$ cat config.mk
export PLATFORM = ihp-sg13g2
export DESIGN_NAME = mem_bus_arbiter
export DESIGN_NICKNAME = d
export VERILOG_FILES = /design/src/rtl/mem_bus_arbiter_pkg.sv /design/src/rtl/mem_bus_arbiter_arb_pick.sv /design/src/rtl/mem_bus_arbiter.sv
export SDC_FILE = /design/constraint.sdc
export NUM_CORES = 1
export LEC_CHECK = 0
export ABC_AREA = 1
export BUFFER_PORTS_ARGS = -buffer_cell sg13g2_buf_4
export CAP_MARGIN = 15
export CORE_AREA = 17 17 172 191
export CTS_BUF_LIST = sg13g2_buf_8
export CTS_CLUSTER_DIAMETER = 60
export DETAILED_ROUTE_END_ITERATION = 6
export DIE_AREA = 0 0 189 208
export GPL_ROUTABILITY_DRIVEN = 0
export PLACE_DENSITY_LB_ADDON = 0.1
export SLEW_MARGIN = 20
export SYNTH_ARGS = -nofsm -noshare
export SYNTH_HDL_FRONTEND = slang
export SYNTH_SLANG_ARGS = --single-unit
$ cat constraint.sdc
create_clock -name clk -period 4.3 [get_ports clk]
set_clock_uncertainty 0.1 [all_clocks]
set_input_delay 0.215 -clock clk [delete_from_list [all_inputs] [get_ports clk]]
set_output_delay 0.215 -clock clk [all_outputs]
set_load 0.1 [all_outputs]
$ cat src/rtl/mem_bus_arbiter_pkg.sv
// Shared encodings for the memory bus arbiter: FSM states, grant IDs and counter widths.
package mem_bus_arbiter_pkg;

  typedef enum logic [1:0] {
    S_IDLE   = 2'd0,
    S_ACCESS = 2'd1,
    S_DONE   = 2'd2
  } state_e;

  localparam logic GNT_F = 1'b0;
  localparam logic GNT_D = 1'b1;

  localparam int LAT_W    = 4;
  localparam int STARVE_W = 4;

endpackage

$ cat src/rtl/mem_bus_arbiter_arb_pick.sv
// Combinational grant selection: data wins a tie unless fetch has hit its starvation bound.
module arb_pick
  import mem_bus_arbiter_pkg::*;
(
  input  logic f_req,
  input  logic d_req,
  input  logic starve_hit,
  output logic valid,
  output logic grant
);

  always_comb begin
    valid = f_req | d_req;
    grant = (d_req && !(f_req && starve_hit)) ? GNT_D : GNT_F;
  end

endmodule

$ cat src/rtl/mem_bus_arbiter.sv
// Two-requester arbiter for the single-port memory: IDLE -> ACCESS (MEM_LAT cycles) -> DONE (ack).
// Handshake: req/addr/wdata/we are sampled only on the IDLE grant edge; the ack is a one-cycle pulse.
module mem_bus_arbiter
  import mem_bus_arbiter_pkg::*;
#(
  parameter int ADDR_W     = 16,
  parameter int DATA_W     = 16,
  parameter int MEM_LAT    = 2,
  parameter int STARVE_MAX = 3
) (
  input  logic              clk,
  input  logic              rst,
  input  logic              f_req,
  input  logic [ADDR_W-1:0] f_addr,
  output logic              f_ack,
  output logic [DATA_W-1:0] f_rdata,
  input  logic              d_req,
  input  logic              d_we,
  input  logic [ADDR_W-1:0] d_addr,
  input  logic [DATA_W-1:0] d_wdata,
  output logic              d_ack,
  output logic [DATA_W-1:0] d_rdata,
  output logic              mem_en,
  output logic              mem_we,
  output logic [ADDR_W-1:0] mem_addr,
  output logic [DATA_W-1:0] mem_wdata,
  input  logic [DATA_W-1:0] mem_rdata,
  output logic              busy,
  output state_e            dbg_state
);

  localparam logic [LAT_W-1:0]    LAT_INIT   = LAT_W'(MEM_LAT - 1);
  localparam logic [STARVE_W-1:0] STARVE_LIM = STARVE_W'(STARVE_MAX);

  state_e                state_q;
  logic [LAT_W-1:0]      lat_cnt_q;
  logic [STARVE_W-1:0]   starve_cnt_q;
  logic                  gnt_q;
  logic                  mem_en_q, mem_we_q, f_ack_q, d_ack_q, busy_q;
  logic [ADDR_W-1:0]     mem_addr_q;
  logic [DATA_W-1:0]     mem_wdata_q, f_rdata_q, d_rdata_q;

  logic starve_hit, pick_valid, pick_grant;

  assign starve_hit = (starve_cnt_q == STARVE_LIM);

  arb_pick u_pick (
    .f_req      (f_req),
    .d_req      (d_req),
    .starve_hit (starve_hit),
    .valid      (pick_valid),
    .grant      (pick_grant)
  );

  always_ff @(posedge clk or posedge rst) begin
    if (rst) begin
      state_q      <= S_IDLE;
      lat_cnt_q    <= '0;
      starve_cnt_q <= '0;
      gnt_q        <= GNT_F;
      mem_en_q     <= 1'b0;
      mem_we_q     <= 1'b0;
      mem_addr_q   <= '0;
      mem_wdata_q  <= '0;
      f_ack_q      <= 1'b0;
      d_ack_q      <= 1'b0;
      f_rdata_q    <= '0;
      d_rdata_q    <= '0;
      busy_q       <= 1'b0;
    end else begin
      f_ack_q <= 1'b0;
      d_ack_q <= 1'b0;
      case (state_q)
        S_IDLE: begin
          if (pick_valid) begin
            state_q   <= S_ACCESS;
            gnt_q     <= pick_grant;
            lat_cnt_q <= LAT_INIT;
            mem_en_q  <= 1'b1;
            busy_q    <= 1'b1;
            if (pick_grant == GNT_D) begin
              mem_addr_q  <= d_addr;
              mem_wdata_q <= d_wdata;
              mem_we_q    <= d_we;
              // A data win only counts against fetch if fetch was actually waiting.
              if (f_req && !starve_hit) starve_cnt_q <= starve_cnt_q + 1'b1;
            end else begin
              mem_addr_q   <= f_addr;
              mem_wdata_q  <= '0;
              mem_we_q     <= 1'b0;
              starve_cnt_q <= '0;
            end
          end
        end
        S_ACCESS: begin
          if (lat_cnt_q == '0) begin
            state_q  <= S_DONE;
            mem_en_q <= 1'b0;
            mem_we_q <= 1'b0;
            if (gnt_q == GNT_F) begin
              f_rdata_q <= mem_rdata;
              f_ack_q   <= 1'b1;
            end else begin
              if (!mem_we_q) d_rdata_q <= mem_rdata;
              d_ack_q <= 1'b1;
            end
          end else begin
            lat_cnt_q <= lat_cnt_q - 1'b1;
          end
        end
        S_DONE: begin
          state_q <= S_IDLE;
          busy_q  <= 1'b0;
        end
        default: begin
          state_q  <= S_IDLE;
          mem_en_q <= 1'b0;
          mem_we_q <= 1'b0;
          busy_q   <= 1'b0;
        end
      endcase
    end
  end

  assign f_ack     = f_ack_q;
  assign d_ack     = d_ack_q;
  assign f_rdata   = f_rdata_q;
  assign d_rdata   = d_rdata_q;
  assign mem_en    = mem_en_q;
  assign mem_we    = mem_we_q;
  assign mem_addr  = mem_addr_q;
  assign mem_wdata = mem_wdata_q;
  assign busy      = busy_q;
  assign dbg_state = state_q;

endmodule
==> impl_results.rst, run 1 <==
.. list-table::
   :header-rows: 1

   * - Metric
     - Value
   * - Yosys Warn Count
     - 1
   * - Syn Std Cell Area
     - 6500 um2
   * - Die X
     - 189 um
   * - Maximum net fanout on the critical path
     - 8
   * - Overall die area
     - 39300 um2
   * - Grt ovf
     - 0
   * - Actual transition at the worst max-transition pin
     - just under 0.3 ns
   * - Area added between synthesis and finish
     - 39.5%
   * - Clock root buffer master
     - buf_8
   * - Synthesized flop and latch total
     - 80
   * - Number of placement rows
     - between 40 and 50
   * - Well Taps
     - 0
   * - Commonest cells after routing, fill and taps aside
     - buf_4 (139), nand2_1 (128), inv_1 (80), dfrbpq_1 (80), nand3_1 (53)
   * - Mux contribution to synthesized area
     - 0%
   * - Wire length of the first global-routing pass
     - around 24 mm
   * - Pins over their slew limit
     - 0
   * - # Post-CTS Setup Buffers
     - 0
   * - Clock tree sinks
     - 80
   * - Number of I/O pins
     - 140
   * - Final net count
     - ~670
   * - Count of hold-fix buffers inserted at cts
     - 0
   * - Total detailed-routing wirelength
     - 15.5 mm
   * - Maximum operating frequency
     - roughly 620 MHz
   * - Complex-gate fraction of the synthesized area
     - 6.89%
   * - Finish-stage setup viols
     - 0
   * - Startpoint type of the worst setup path
     - register
   * - Multi-input gate area in the final layout
     - 2010 um2
   * - Buffers on Ports
     - 139
   * - Number of antenna violations at the first check in global routing
     - 0
   * - Headroom to the max-slew limit
     - between 80% and 90%
   * - Register area share after synthesis
     - 60.3%
   * - Iteration count of the initial detailed-routing pass
     - 4
   * - Fraction of final layout cells sized beyond drive strength 1
     - 26.9%
   * - DRC
     - 0
   * - Remaining number of nets flagged by the antenna check after routing
     - 0
   * - Leak Pwr
     - 1130 nW
   * - Global-route usage over all layers
     - 5.41%
   * - Largest family of logic cells by synthesized area
     - simple AND/OR/NAND/NOR gates
   * - Number of cells produced by synthesis
     - 423
   * - Register clock-pin slew on the reported worst setup and hold paths
     - about 0.03 ns
   * - Worst vdd rail ir drop
     - 6.03 mV
   * - Num CTS Buffers
     - 17
   * - Number of global-route vias before repair
     - 3423
   * - Final hold violation count
     - 0
   * - Overall power after layout
     - 4.04 mW
   * - Combinational fraction of design power
     - a little under half
   * - Power per standard cell area
     - 446 nW/um2
   * - Clock tree from TritonCTS
     - done
   * - Type of element capturing the critical path
     - register
   * - Worst setup timing slack at the placement stage
     - 2.55 ns
   * - Fill cell instance count of the final layout
     - 1751
   * - Setup repair after global routing missed its margin
     - no
   * - Clock share of power
     - 11.8%
   * - Final cell count without fillers
     - 602
   * - Skew-Pair Late Insertion Delay
     - 0.22 ns
   * - Post-detailed-route wirelength per cell
     - ~26 um
   * - Simple-gate area share of the yosys netlist
     - between 20% and 30%
   * - Internal portion of total power
     - 2.28 mW
   * - Max-cap check violation count
     - 0
   * - Most frequent standard cell in the layout excluding fill and tap cells
     - buf_4
   * - Detailed Place HPWL
     - 12.8 mm
   * - Hold Crit Class
     - input port to register
   * - Synthesized area per cell
     - 15.4 um2
   * - Level count of the clock H-tree
     - 4
   * - Cell total after placement
     - 585
   * - Synth unique cells
     - 17
   * - XOR/XNOR Fraction of Synth Area
     - 0.223%
   * - Final period util
     - 37.6%
   * - Sequential cell area
     - 3920 um2
   * - Number of max-fanout violations in the final report
     - 1
   * - Worst Slack Setup Final
     - around 2.7 ns
   * - Crit Path Class
     - register to register
   * - Post-CTS resize count
     - 0
   * - Worst Path Required
     - between 4 and 5 ns
   * - Die extent in y
     - 208 um
   * - Total net switching power
     - around 1.8 mW
   * - Number of nets in the synthesized netlist
     - between 400 and 500
   * - Clock tree buffer depth
     - 2
   * - Post-layout minimum cycle time
     - ~1.6 ns
   * - Core area
     - 26300 um2
   * - Final TNS setup
     - 0 ns
   * - Outcome
     - finished, violations left
   * - Violations in the final reports
     - max-fanout violations
   * - Signal arrival time at the worst endpoint
     - approximately 1.6 ns
   * - Routed via count divided by cell count
     - between 5 and 6
   * - Pin count of the biggest net entering global routing
     - 17
   * - Number of antenna diodes
     - 0
   * - DRT iter0 DRCs
     - 107
   * - Vias
     - 3089
   * - Starting Density
     - 24.7%
   * - Power share of the sequential group
     - 40.4%
   * - Post-route worst hold slack
     - 0.0617 ns
   * - Switching power share of the total
     - 43.6%
   * - Register-to-register path setup slack
     - 2.68 ns
## area by class of cell
class	count	share of cell area, %
flip-flops and latches	80	43.2
multi-input cells	246	22.2
inverters	81	4.88
repair buffers	178	25.4
clock buffers	17	4.42
## metrics by stage
stage          instance area, um2  util [%]
2_1_floorplan                6500         -
3_3_place_gp                 8670      33.0
3_5_place_dp                 8670      33.0
4_1_cts                      9070      34.5
5_1_grt                      9070      34.5
6_report                     9070      34.5
## path summary, 6_finish.rpt
check	cells past startpoint	from	endpoint
worst max-delay path	8	dbg_state[1]	mem_wdata[0]
worst min-delay path	3	d_wdata[6]	mem_wdata[6]
worst max register to register	8	dbg_state[1]	mem_wdata[0]
worst min register to register	2	lat_cnt_q[3]	lat_cnt_q[3]
max in group asynchronous	7	rst	mem_addr[4]
min in group asynchronous	2	rst	d_rdata[4]
## cell families after synthesis
family / Yosys count
AND/OR/NAND/NOR: 196
buffers and inverters: 97
flip-flops: 80
XOR/XNOR: 1
AO/OA/AOI/OAI: 49
## sequential cells by signal, summed over array words and instances (netlist names)
register and cells:
busy 1, d_ack 1, d_rdata 16, dbg_state 2
f_ack 1, f_rdata 16, gnt_q 1, lat_cnt_q 4
mem_addr 16, mem_en 1, mem_wdata 16, mem_we 1
starve_cnt_q 4
## synth_stat cells
library cell  count  area [um2]
nor3_2            1        16.3
buf_2             4        36.3
nor2_2            1        10.9
inv_1            80         435
nor2b_1           3        27.2
nand2_2           3        32.7
nor2_1            7        50.8
buf_4             1        14.5
nand2_1         128         929
nand3_1          53         481
inv_2             1        7.26
a21o_1            1        12.7
o21ai_1          39         354
dfrbpq_1         80        3920
xnor2_1           1        14.5
buf_1            11        79.8
a21oi_1           9        81.6
## power by group through the flow
| stage | Clock [mW] | Sequential, mW | Combinational (mW) |
|---|---|---|---|
| floorplan | 0 | 2.65 | 0.356 |
| global route | 0.523 | 1.67 | 2.05 |
| finish | 0.476 | 1.63 | 1.93 |
| global placement | 0 | 1.65 | 1.96 |
| CTS | 0.496 | 1.64 | 1.96 |
| detailed placement | 0 | 1.65 | 1.96 |
## worst max-delay path: stages, from the launching register on
cell	delay, ns
dfrbpq_1	0.23
nor2_1	0.10
o21ai_1	0.15
buf_1	0.23
buf_1	0.19
buf_1	0.17
buf_1	0.19
nand2_1	0.09
o21ai_1	0.04
## routing by layer
layer   GRT usage (%)  wire length, um
Metal3           9.70             7970
Metal5              0                0
Metal2           12.2             7430
Metal4              0               67
No activity file was read; power rests on OpenSTA's default activity.
==> inputs of run 2 (changes only) <==
==> constraint.sdc (replaced) <==
create_clock -name clk -period 1.6 [get_ports clk]
set_clock_uncertainty 0.1 [all_clocks]
set_input_delay 0.08 -clock clk [delete_from_list [all_inputs] [get_ports clk]]
set_output_delay 0.08 -clock clk [all_outputs]
set_load 0.1 [all_outputs]
==> run 2 against run 1 <==
The run still ends with max-fanout violations unresolved. Combinational power increased to 2.7 times the previous value. Global-route usage increased by 0.28 points. Critical path depth decreased by 1. Wire length increased by 4.1%. Final cell count increased by 8.0%. Cell area increased by 8.5%. Die area unchanged. Largest cell class unchanged. Largest power group unchanged. Highest routed layer unchanged.
==> impl_results.rst, run 2 (synthesis gave the netlist of run 1 again) <==
.. list-table::
   :header-rows: 1

   * - Metric
     - Value
   * - Outcome
     - finished, violations left
   * - Violations in the final reports
     - max-fanout violations
   * - Final net count
     - 721 (+7.1%)
   * - Power per standard cell area
     - 1110 nW/um2 (+150%)
   * - Die X
     - 189 um (unchanged)
   * - Area added between synthesis and finish
     - 51.4%
   * - Die extent in y
     - 208 um (unchanged)
   * - Routed wl Metal4
     - 79 um (+18%)
   * - Crit Path Class
     - register to register
   * - Post-CTS resize count
     - 0 (unchanged)
   * - Signal arrival time at the worst endpoint
     - 1.26 ns (-0.35 ns)
   * - Routed via count divided by cell count
     - 5.08 (-1.0%)
   * - Post-detailed-route wirelength per cell
     - 24.8 um (-3.6%)
   * - # Post-CTS Setup Buffers
     - 0 (unchanged)
   * - Number of placement rows
     - 45 (unchanged)
   * - Number of I/O pins
     - 140 (unchanged)
   * - Length of routed Metal3 wiring
     - 8.14 mm (+2.2%)
   * - Commonest cells after routing, fill and taps aside
     - buf_4 (139), nand2_1 (128), dfrbpq_1 (80), inv_1 (79), nand3_1 (53)
   * - Total detailed-routing wirelength
     - 16.1 mm (+4.1%)
   * - Pins over their slew limit
     - 0 (unchanged)
   * - Clock tree sinks
     - 80 (unchanged)
   * - Clock tree buffer depth
     - 2 (unchanged)
   * - Most frequent standard cell in the layout excluding fill and tap cells
     - buf_4
   * - Grt ovf
     - 0 (unchanged)
   * - Number of antenna diodes
     - 0 (unchanged)
   * - Setup repair after global routing missed its margin
     - no
   * - Fraction of final layout cells sized beyond drive strength 1
     - 25.4% (-1.5 points)
   * - Startpoint type of the worst setup path
     - register
   * - Worst Path Required
     - 1.59 ns (-2.70 ns)
   * - DRC
     - 0 (unchanged)
   * - Leak Pwr
     - 1100 nW (-2.5%)
   * - Iteration count of the initial detailed-routing pass
     - 4 (unchanged)
   * - Hold Crit Class
     - input port to register
   * - Headroom to the max-slew limit
     - 90.9% (+2.7 points)
   * - Detailed Place HPWL
     - 12.8 mm (about the same)
   * - Maximum net fanout on the critical path
     - 8 (unchanged)
   * - Starting Density
     - 24.7% (unchanged)
   * - Num CTS Buffers
     - 17 (unchanged)
   * - Count of hold-fix buffers inserted at cts
     - 46 (+46)
   * - Number of max-fanout violations in the final report
     - 1 (unchanged)
   * - Remaining number of nets flagged by the antenna check after routing
     - 0 (unchanged)
   * - Register clock-pin slew on the reported worst setup and hold paths
     - 0.03 ns (about the same)
   * - Layout Utilization
     - 37.4% (+2.9 points)
   * - Clock tree from TritonCTS
     - done
   * - Global-route usage over all layers
     - 5.68% (+0.28 points)
   * - Worst vdd rail ir drop
     - 10.0 mV (+66%)
   * - Core area
     - 26300 um2 (unchanged)
   * - Actual transition at the worst max-transition pin
     - 0.228 ns (-0.0686 ns)
   * - Highest metal layer with signal wires
     - Metal4
   * - Detailed-routing wirelength on Metal2
     - 7.87 mm (+5.9%)
   * - Level count of the clock H-tree
     - 4 (unchanged)
   * - Max-cap check violation count
     - 0 (unchanged)
   * - Final TNS setup
     - 0 ns (unchanged)
   * - Pin count of the biggest net entering global routing
     - 17 (unchanged)
   * - Post-layout minimum cycle time
     - 1.27 ns (-0.349 ns)
   * - Overall die area
     - 39300 um2 (unchanged)
   * - Type of element capturing the critical path
     - register
   * - Number of antenna violations at the first check in global routing
     - 0 (unchanged)
   * - Final hold violation count
     - 0 (unchanged)
   * - Skew-Pair Late Insertion Delay
     - 0.22 ns (about the same)
   * - Finish-stage setup viols
     - 0 (unchanged)
   * - Well Taps
     - 0 (unchanged)
   * - FF-to-FF path depth
     - 7 (-1)
   * - Number of cells on the worst hold path
     - 5 (+2)
   * - Clock root buffer master
     - buf_8
   * - Maximum operating frequency
     - 789 MHz (+28%)
   * - Final period util
     - 79.2% (+42 points)
   * - Vias
     - 3302 (+6.9%)
   * - Post-placement cell area
     - 8690 um2 (+0.23%)
   * - Number of global-route vias before repair
     - 3717 (+8.6%)
   * - Buffers on Ports
     - 139 (unchanged)
   * - Wire length of the first global-routing pass
     - 25.1 mm (+6.6%)
   * - DRT iter0 DRCs
     - 147 (+37%)
   * - Fin area
     - 9840 um2 (+8.5%)
[run 2: path summary, 6_finish.rpt]
| path | slack, ns | startpoint | to |
|---|---|---|---|
| setup / recovery | 0.33 | dbg_state[0] | f_rdata[9] |
| hold / removal | 0.008 | f_addr[14] | mem_addr[14] |
| setup reg to reg | 0.33 | dbg_state[0] | f_rdata[9] |
| hold reg to reg | 0.17 | lat_cnt_q[3] | lat_cnt_q[3] |
| max in group asynchronous | 0.90 | rst | d_rdata[7] |
| min in group asynchronous | 0.11 | rst | f_rdata[14] |
[run 2: per-stage QoR]
step | total power, mW | instances | hold WS [ns] | setup slack (ns)
after global placement | 9.69 | 587 | 0.157 | 0.328
after floorplan | 8.08 | 423 | 0.0866 | 0.0835
after CTS | 11.1 | 650 | 0.000729 | 0.306
final | 11.0 | 650 | 0.00788 | 0.333
after global routing | 11.5 | 650 | 0.00500 | 0.175
after detailed placement | 9.70 | 587 | 0.159 | 0.311
[run 2: where the power goes]
part,internal (mW),switching (mW)
Combinational,1.39,3.88
Sequential,4.02,0.365
Clock,0.772,0.516
[run 2: layer usage]
metal	vias up	track usage, %
Metal5	-	0
Metal4	0	0.0464
Metal1	1823	-
Metal3	18	10.1
Metal2	1461	12.9
[run 2: layout make-up]
type | instances | area, um2
Fill cell | 1685 | 16400
Sequential cell | 80 | 3920
Multi-Input combinational cell | 246 | 2010
Inverter | 81 | 445
Clock buffer | 17 | 401
Timing Repair Buffer | 226 | 3070
[run 2: critical path: stages (launching register included)]
cell and delay (ns):
dfrbpq_1 0.19, inv_1 0.05, nor2_1 0.10, inv_1 0.11
nor2_1 0.09, nand2_1 0.20, buf_1 0.19, o21ai_1 0.10
==> inputs of run 3 (changes only) <==
==> constraint.sdc (replaced) <==
create_clock -name clk -period 1.3 [get_ports clk]
set_clock_uncertainty 0.1 [all_clocks]
set_input_delay 0.065 -clock clk [delete_from_list [all_inputs] [get_ports clk]]
set_output_delay 0.065 -clock clk [all_outputs]
set_load 0.1 [all_outputs]
==> run 3 against run 2 <==
The run still ends with max-fanout violations unresolved. Cell area grew 3.3%. Register-to-register slack lost 0.20 ns. Non-clock buffer count grew 11. Sequential cell count is the same. Critical path depth grew 1. Via count grew 1.5%. Global-route usage is essentially flat. First-iteration DRC count shrank 5.4%. Critical path type is now input port to register. Highest routed layer unchanged.
==> impl_results.rst, run 3 (synthesis gave the netlist of run 1 again) <==
.. list-table::
   :header-rows: 1

   * - Metric
     - Value
   * - Outcome
     - finished, violations left
   * - Violations in the final reports
     - max-fanout violations
   * - Critical path's slowest cell
     - dlygate4sd3_1
   * - Grt ovf
     - 0 (unchanged)
   * - Well Taps
     - 0 (unchanged)
   * - Number of antenna diodes
     - 0 (unchanged)
   * - Number of placement rows
     - 45 (unchanged)
   * - Hold Crit Class
     - input port to register
   * - Overall die area
     - 39300 um2 (unchanged)
   * - Vias
     - 3353 (+1.5%)
   * - Source of the worst register-to-register timing path
     - lat_cnt_q[0]
   * - Commonest cells after routing, fill and taps aside
     - buf_4 (142), nand2_1 (127), inv_1 (92), dfrbpq_1 (78), nand3_1 (53)
   * - Wire length of the first global-routing pass
     - 25.1 mm (-0.12%)
   * - Finish-stage setup viols
     - 0 (unchanged)
   * - Fraction of final layout cells sized beyond drive strength 1
     - 28.4% (+3.1 points)
   * - Worst vdd rail ir drop
     - 17.8 mV (+78%)
   * - Clock tree buffer depth
     - 2 (unchanged)
   * - Global-route usage over all layers
     - 5.67% (-0.015 points)
   * - Clock root buffer master
     - buf_8
   * - Number of I/O pins
     - 140 (unchanged)
   * - Number of global-route vias before repair
     - 3666 (-1.4%)
   * - Clock tree from TritonCTS
     - done
   * - Final hold violation count
     - 0 (unchanged)
   * - Maximum net fanout on the critical path
     - 8 (unchanged)
   * - Routed via count divided by cell count
     - 4.97 (-2.2%)
   * - Die X
     - 189 um (unchanged)
   * - Series of cell instances along the critical path
     - dlygate4sd3_1, buf_4, o21ai_1, buf_2, buf_8, buf_1, nand2_1, o21ai_1
   * - Crit Path Class
     - input port to register
   * - Signal arrival time at the worst endpoint
     - 1.21 ns (-0.05 ns)
   * - Pin count of the biggest net entering global routing
     - 17 (unchanged)
   * - Iteration count of the initial detailed-routing pass
     - 4 (unchanged)
   * - Starting Density
     - 24.7% (unchanged)
   * - Setup repair after global routing missed its margin
     - no
   * - Worst Path Required
     - 1.30 ns (-0.29 ns)
   * - Clock tree sinks
     - 80 (unchanged)
   * - Post-detailed-route wirelength per cell
     - 23.9 um (-3.6%)
   * - Multi-input gate area in the final layout
     - 2020 um2 (+0.54%)
   * - Total detailed-routing wirelength
     - 16.1 mm (+0.16%)
   * - Sequential cell area
     - 3920 um2 (about the same)
   * - Final TNS setup
     - 0 ns (unchanged)
   * - Max-cap check violation count
     - 0 (unchanged)
   * - Post-route worst hold slack
     - 0.0157 ns (+0.00786 ns)
   * - Post-placement cell area
     - 8810 um2 (+1.4%)
   * - Type of element capturing the critical path
     - register
   * - Num CTS Buffers
     - 17 (unchanged)
   * - Skew-Pair Late Insertion Delay
     - 0.23 ns (about the same)
   * - Fill cell instance count of the final layout
     - 1680 (-0.30%)
   * - Top cell by count, worst path
     - o21ai_1
   * - Startpoint type of the worst setup path
     - input port
   * - Cell total after placement
     - 590 (+0.51%)
   * - Area added between synthesis and finish
     - 56.4%
   * - Pins over their slew limit
     - 0 (unchanged)
   * - DRC
     - 0 (unchanged)
   * - Number of max-fanout violations in the final report
     - 1 (unchanged)
   * - Maximum operating frequency
     - 825 MHz
   * - Register clock-pin slew on the reported worst setup and hold paths
     - 0.03 ns (about the same)
   * - Leak Pwr
     - 1080 nW (-1.6%)
   * - Worst Hold Launch
     - d_addr[11]
   * - Most frequent standard cell in the layout excluding fill and tap cells
     - buf_4
   * - Level count of the clock H-tree
     - 4 (unchanged)
   * - Die extent in y
     - 208 um (unchanged)
   * - Worst setup startpoint
     - d_req
   * - Final net count
     - 732 (+1.5%)
   * - Final period util
     - 93.2%
   * - Delay of the slowest cell on the worst path
     - 0.36 ns (+0.16 ns)
   * - Final cell count without fillers
     - 675 (+3.8%)
   * - Actual transition at the worst max-transition pin
     - 0.221 ns (-0.00692 ns)
   * - Post-layout minimum cycle time
     - ~1.2 ns
   * - Remaining number of nets flagged by the antenna check after routing
     - 0 (unchanged)
   * - Fin area
     - 10200 um2 (+3.3%)
   * - Power per standard cell area
     - 1350 nW/um2 (+21%)
   * - Headroom to the max-slew limit
     - 91.2% (+0.28 points)
   * - Detailed Place HPWL
     - 12.8 mm (+0.14%)
   * - Layout Utilization
     - 38.7% (+1.2 points)
   * - Core area
     - 26300 um2 (unchanged)
   * - Buffers on Ports
     - 139 (unchanged)
   * - Number of antenna violations at the first check in global routing
     - 0 (unchanged)
   * - DRT iter0 DRCs
     - 139 (-5.4%)
==> run 3: cell types whose count changed in the layout (fill, tap and decap cells not counted), sizes merged <==
cell	change
inv	+14
dlygate4sd3	+6
buf	+5
==> run 3: repair_timing <==
item	in CTS	in global routing
endpoints found under the hold margin	67	0
gates resized for setup	0	7
endpoints found under the setup margin	0	27
setup buffers	0	2
hold buffers	52	0
==> run 3: through the flow <==
step           setup WS [ns]  power [mW]
2_1_floorplan         0.0195        9.96
3_5_place_dp          0.0832        12.1
5_1_grt              0.00282        14.4
4_1_cts               0.0456        13.9
6_report              0.0886        13.7
3_3_place_gp          0.0816        12.1
==> run 3: worst paths after layout <==
check	to	slack [ns]	cells after the start
setup / recovery	mem_wdata[8]	0.09	8
hold / removal	mem_addr[11]	0.02	5
setup reg to reg	d_rdata[7]	0.13	7
hold reg to reg	lat_cnt_q[3]	0.17	2
max in group asynchronous	f_rdata[4]	0.35	5
min in group asynchronous	mem_wdata[15]	0.35	3
==> run 3: routing by layer <==
metal	wire [um]	track usage [%]	up-vias
Metal1	-	-	1857
Metal3	7970	9.98	7
Metal5	0	0	-
Metal4	62	0	0
Metal2	8080	13.0	1489
==> run 3: cell type report <==
type	instances	area share, %
Sequential cell	80	38.6
Inverter	81	4.39
Clock buffer	17	3.94
Timing Repair Buffer	237	32.5
Clock inverter	14	0.749
Multi-Input combinational cell	246	19.9
==> run 3: critical path, delay by kind of cell <==
family,cells,cell delay [ns]
buf+inv,5,0.88
simple gates,1,0.08
compound gates,2,0.19
==> run 3: power by group <==
part | switching, mW | total (mW) | internal (mW)
clock network | 0.694 | 1.68 | 0.984
registers | 0.441 | 5.39 | 4.95
logic | 4.83 | 6.67 | 1.84
total | 5.96 | 13.7 | 7.78
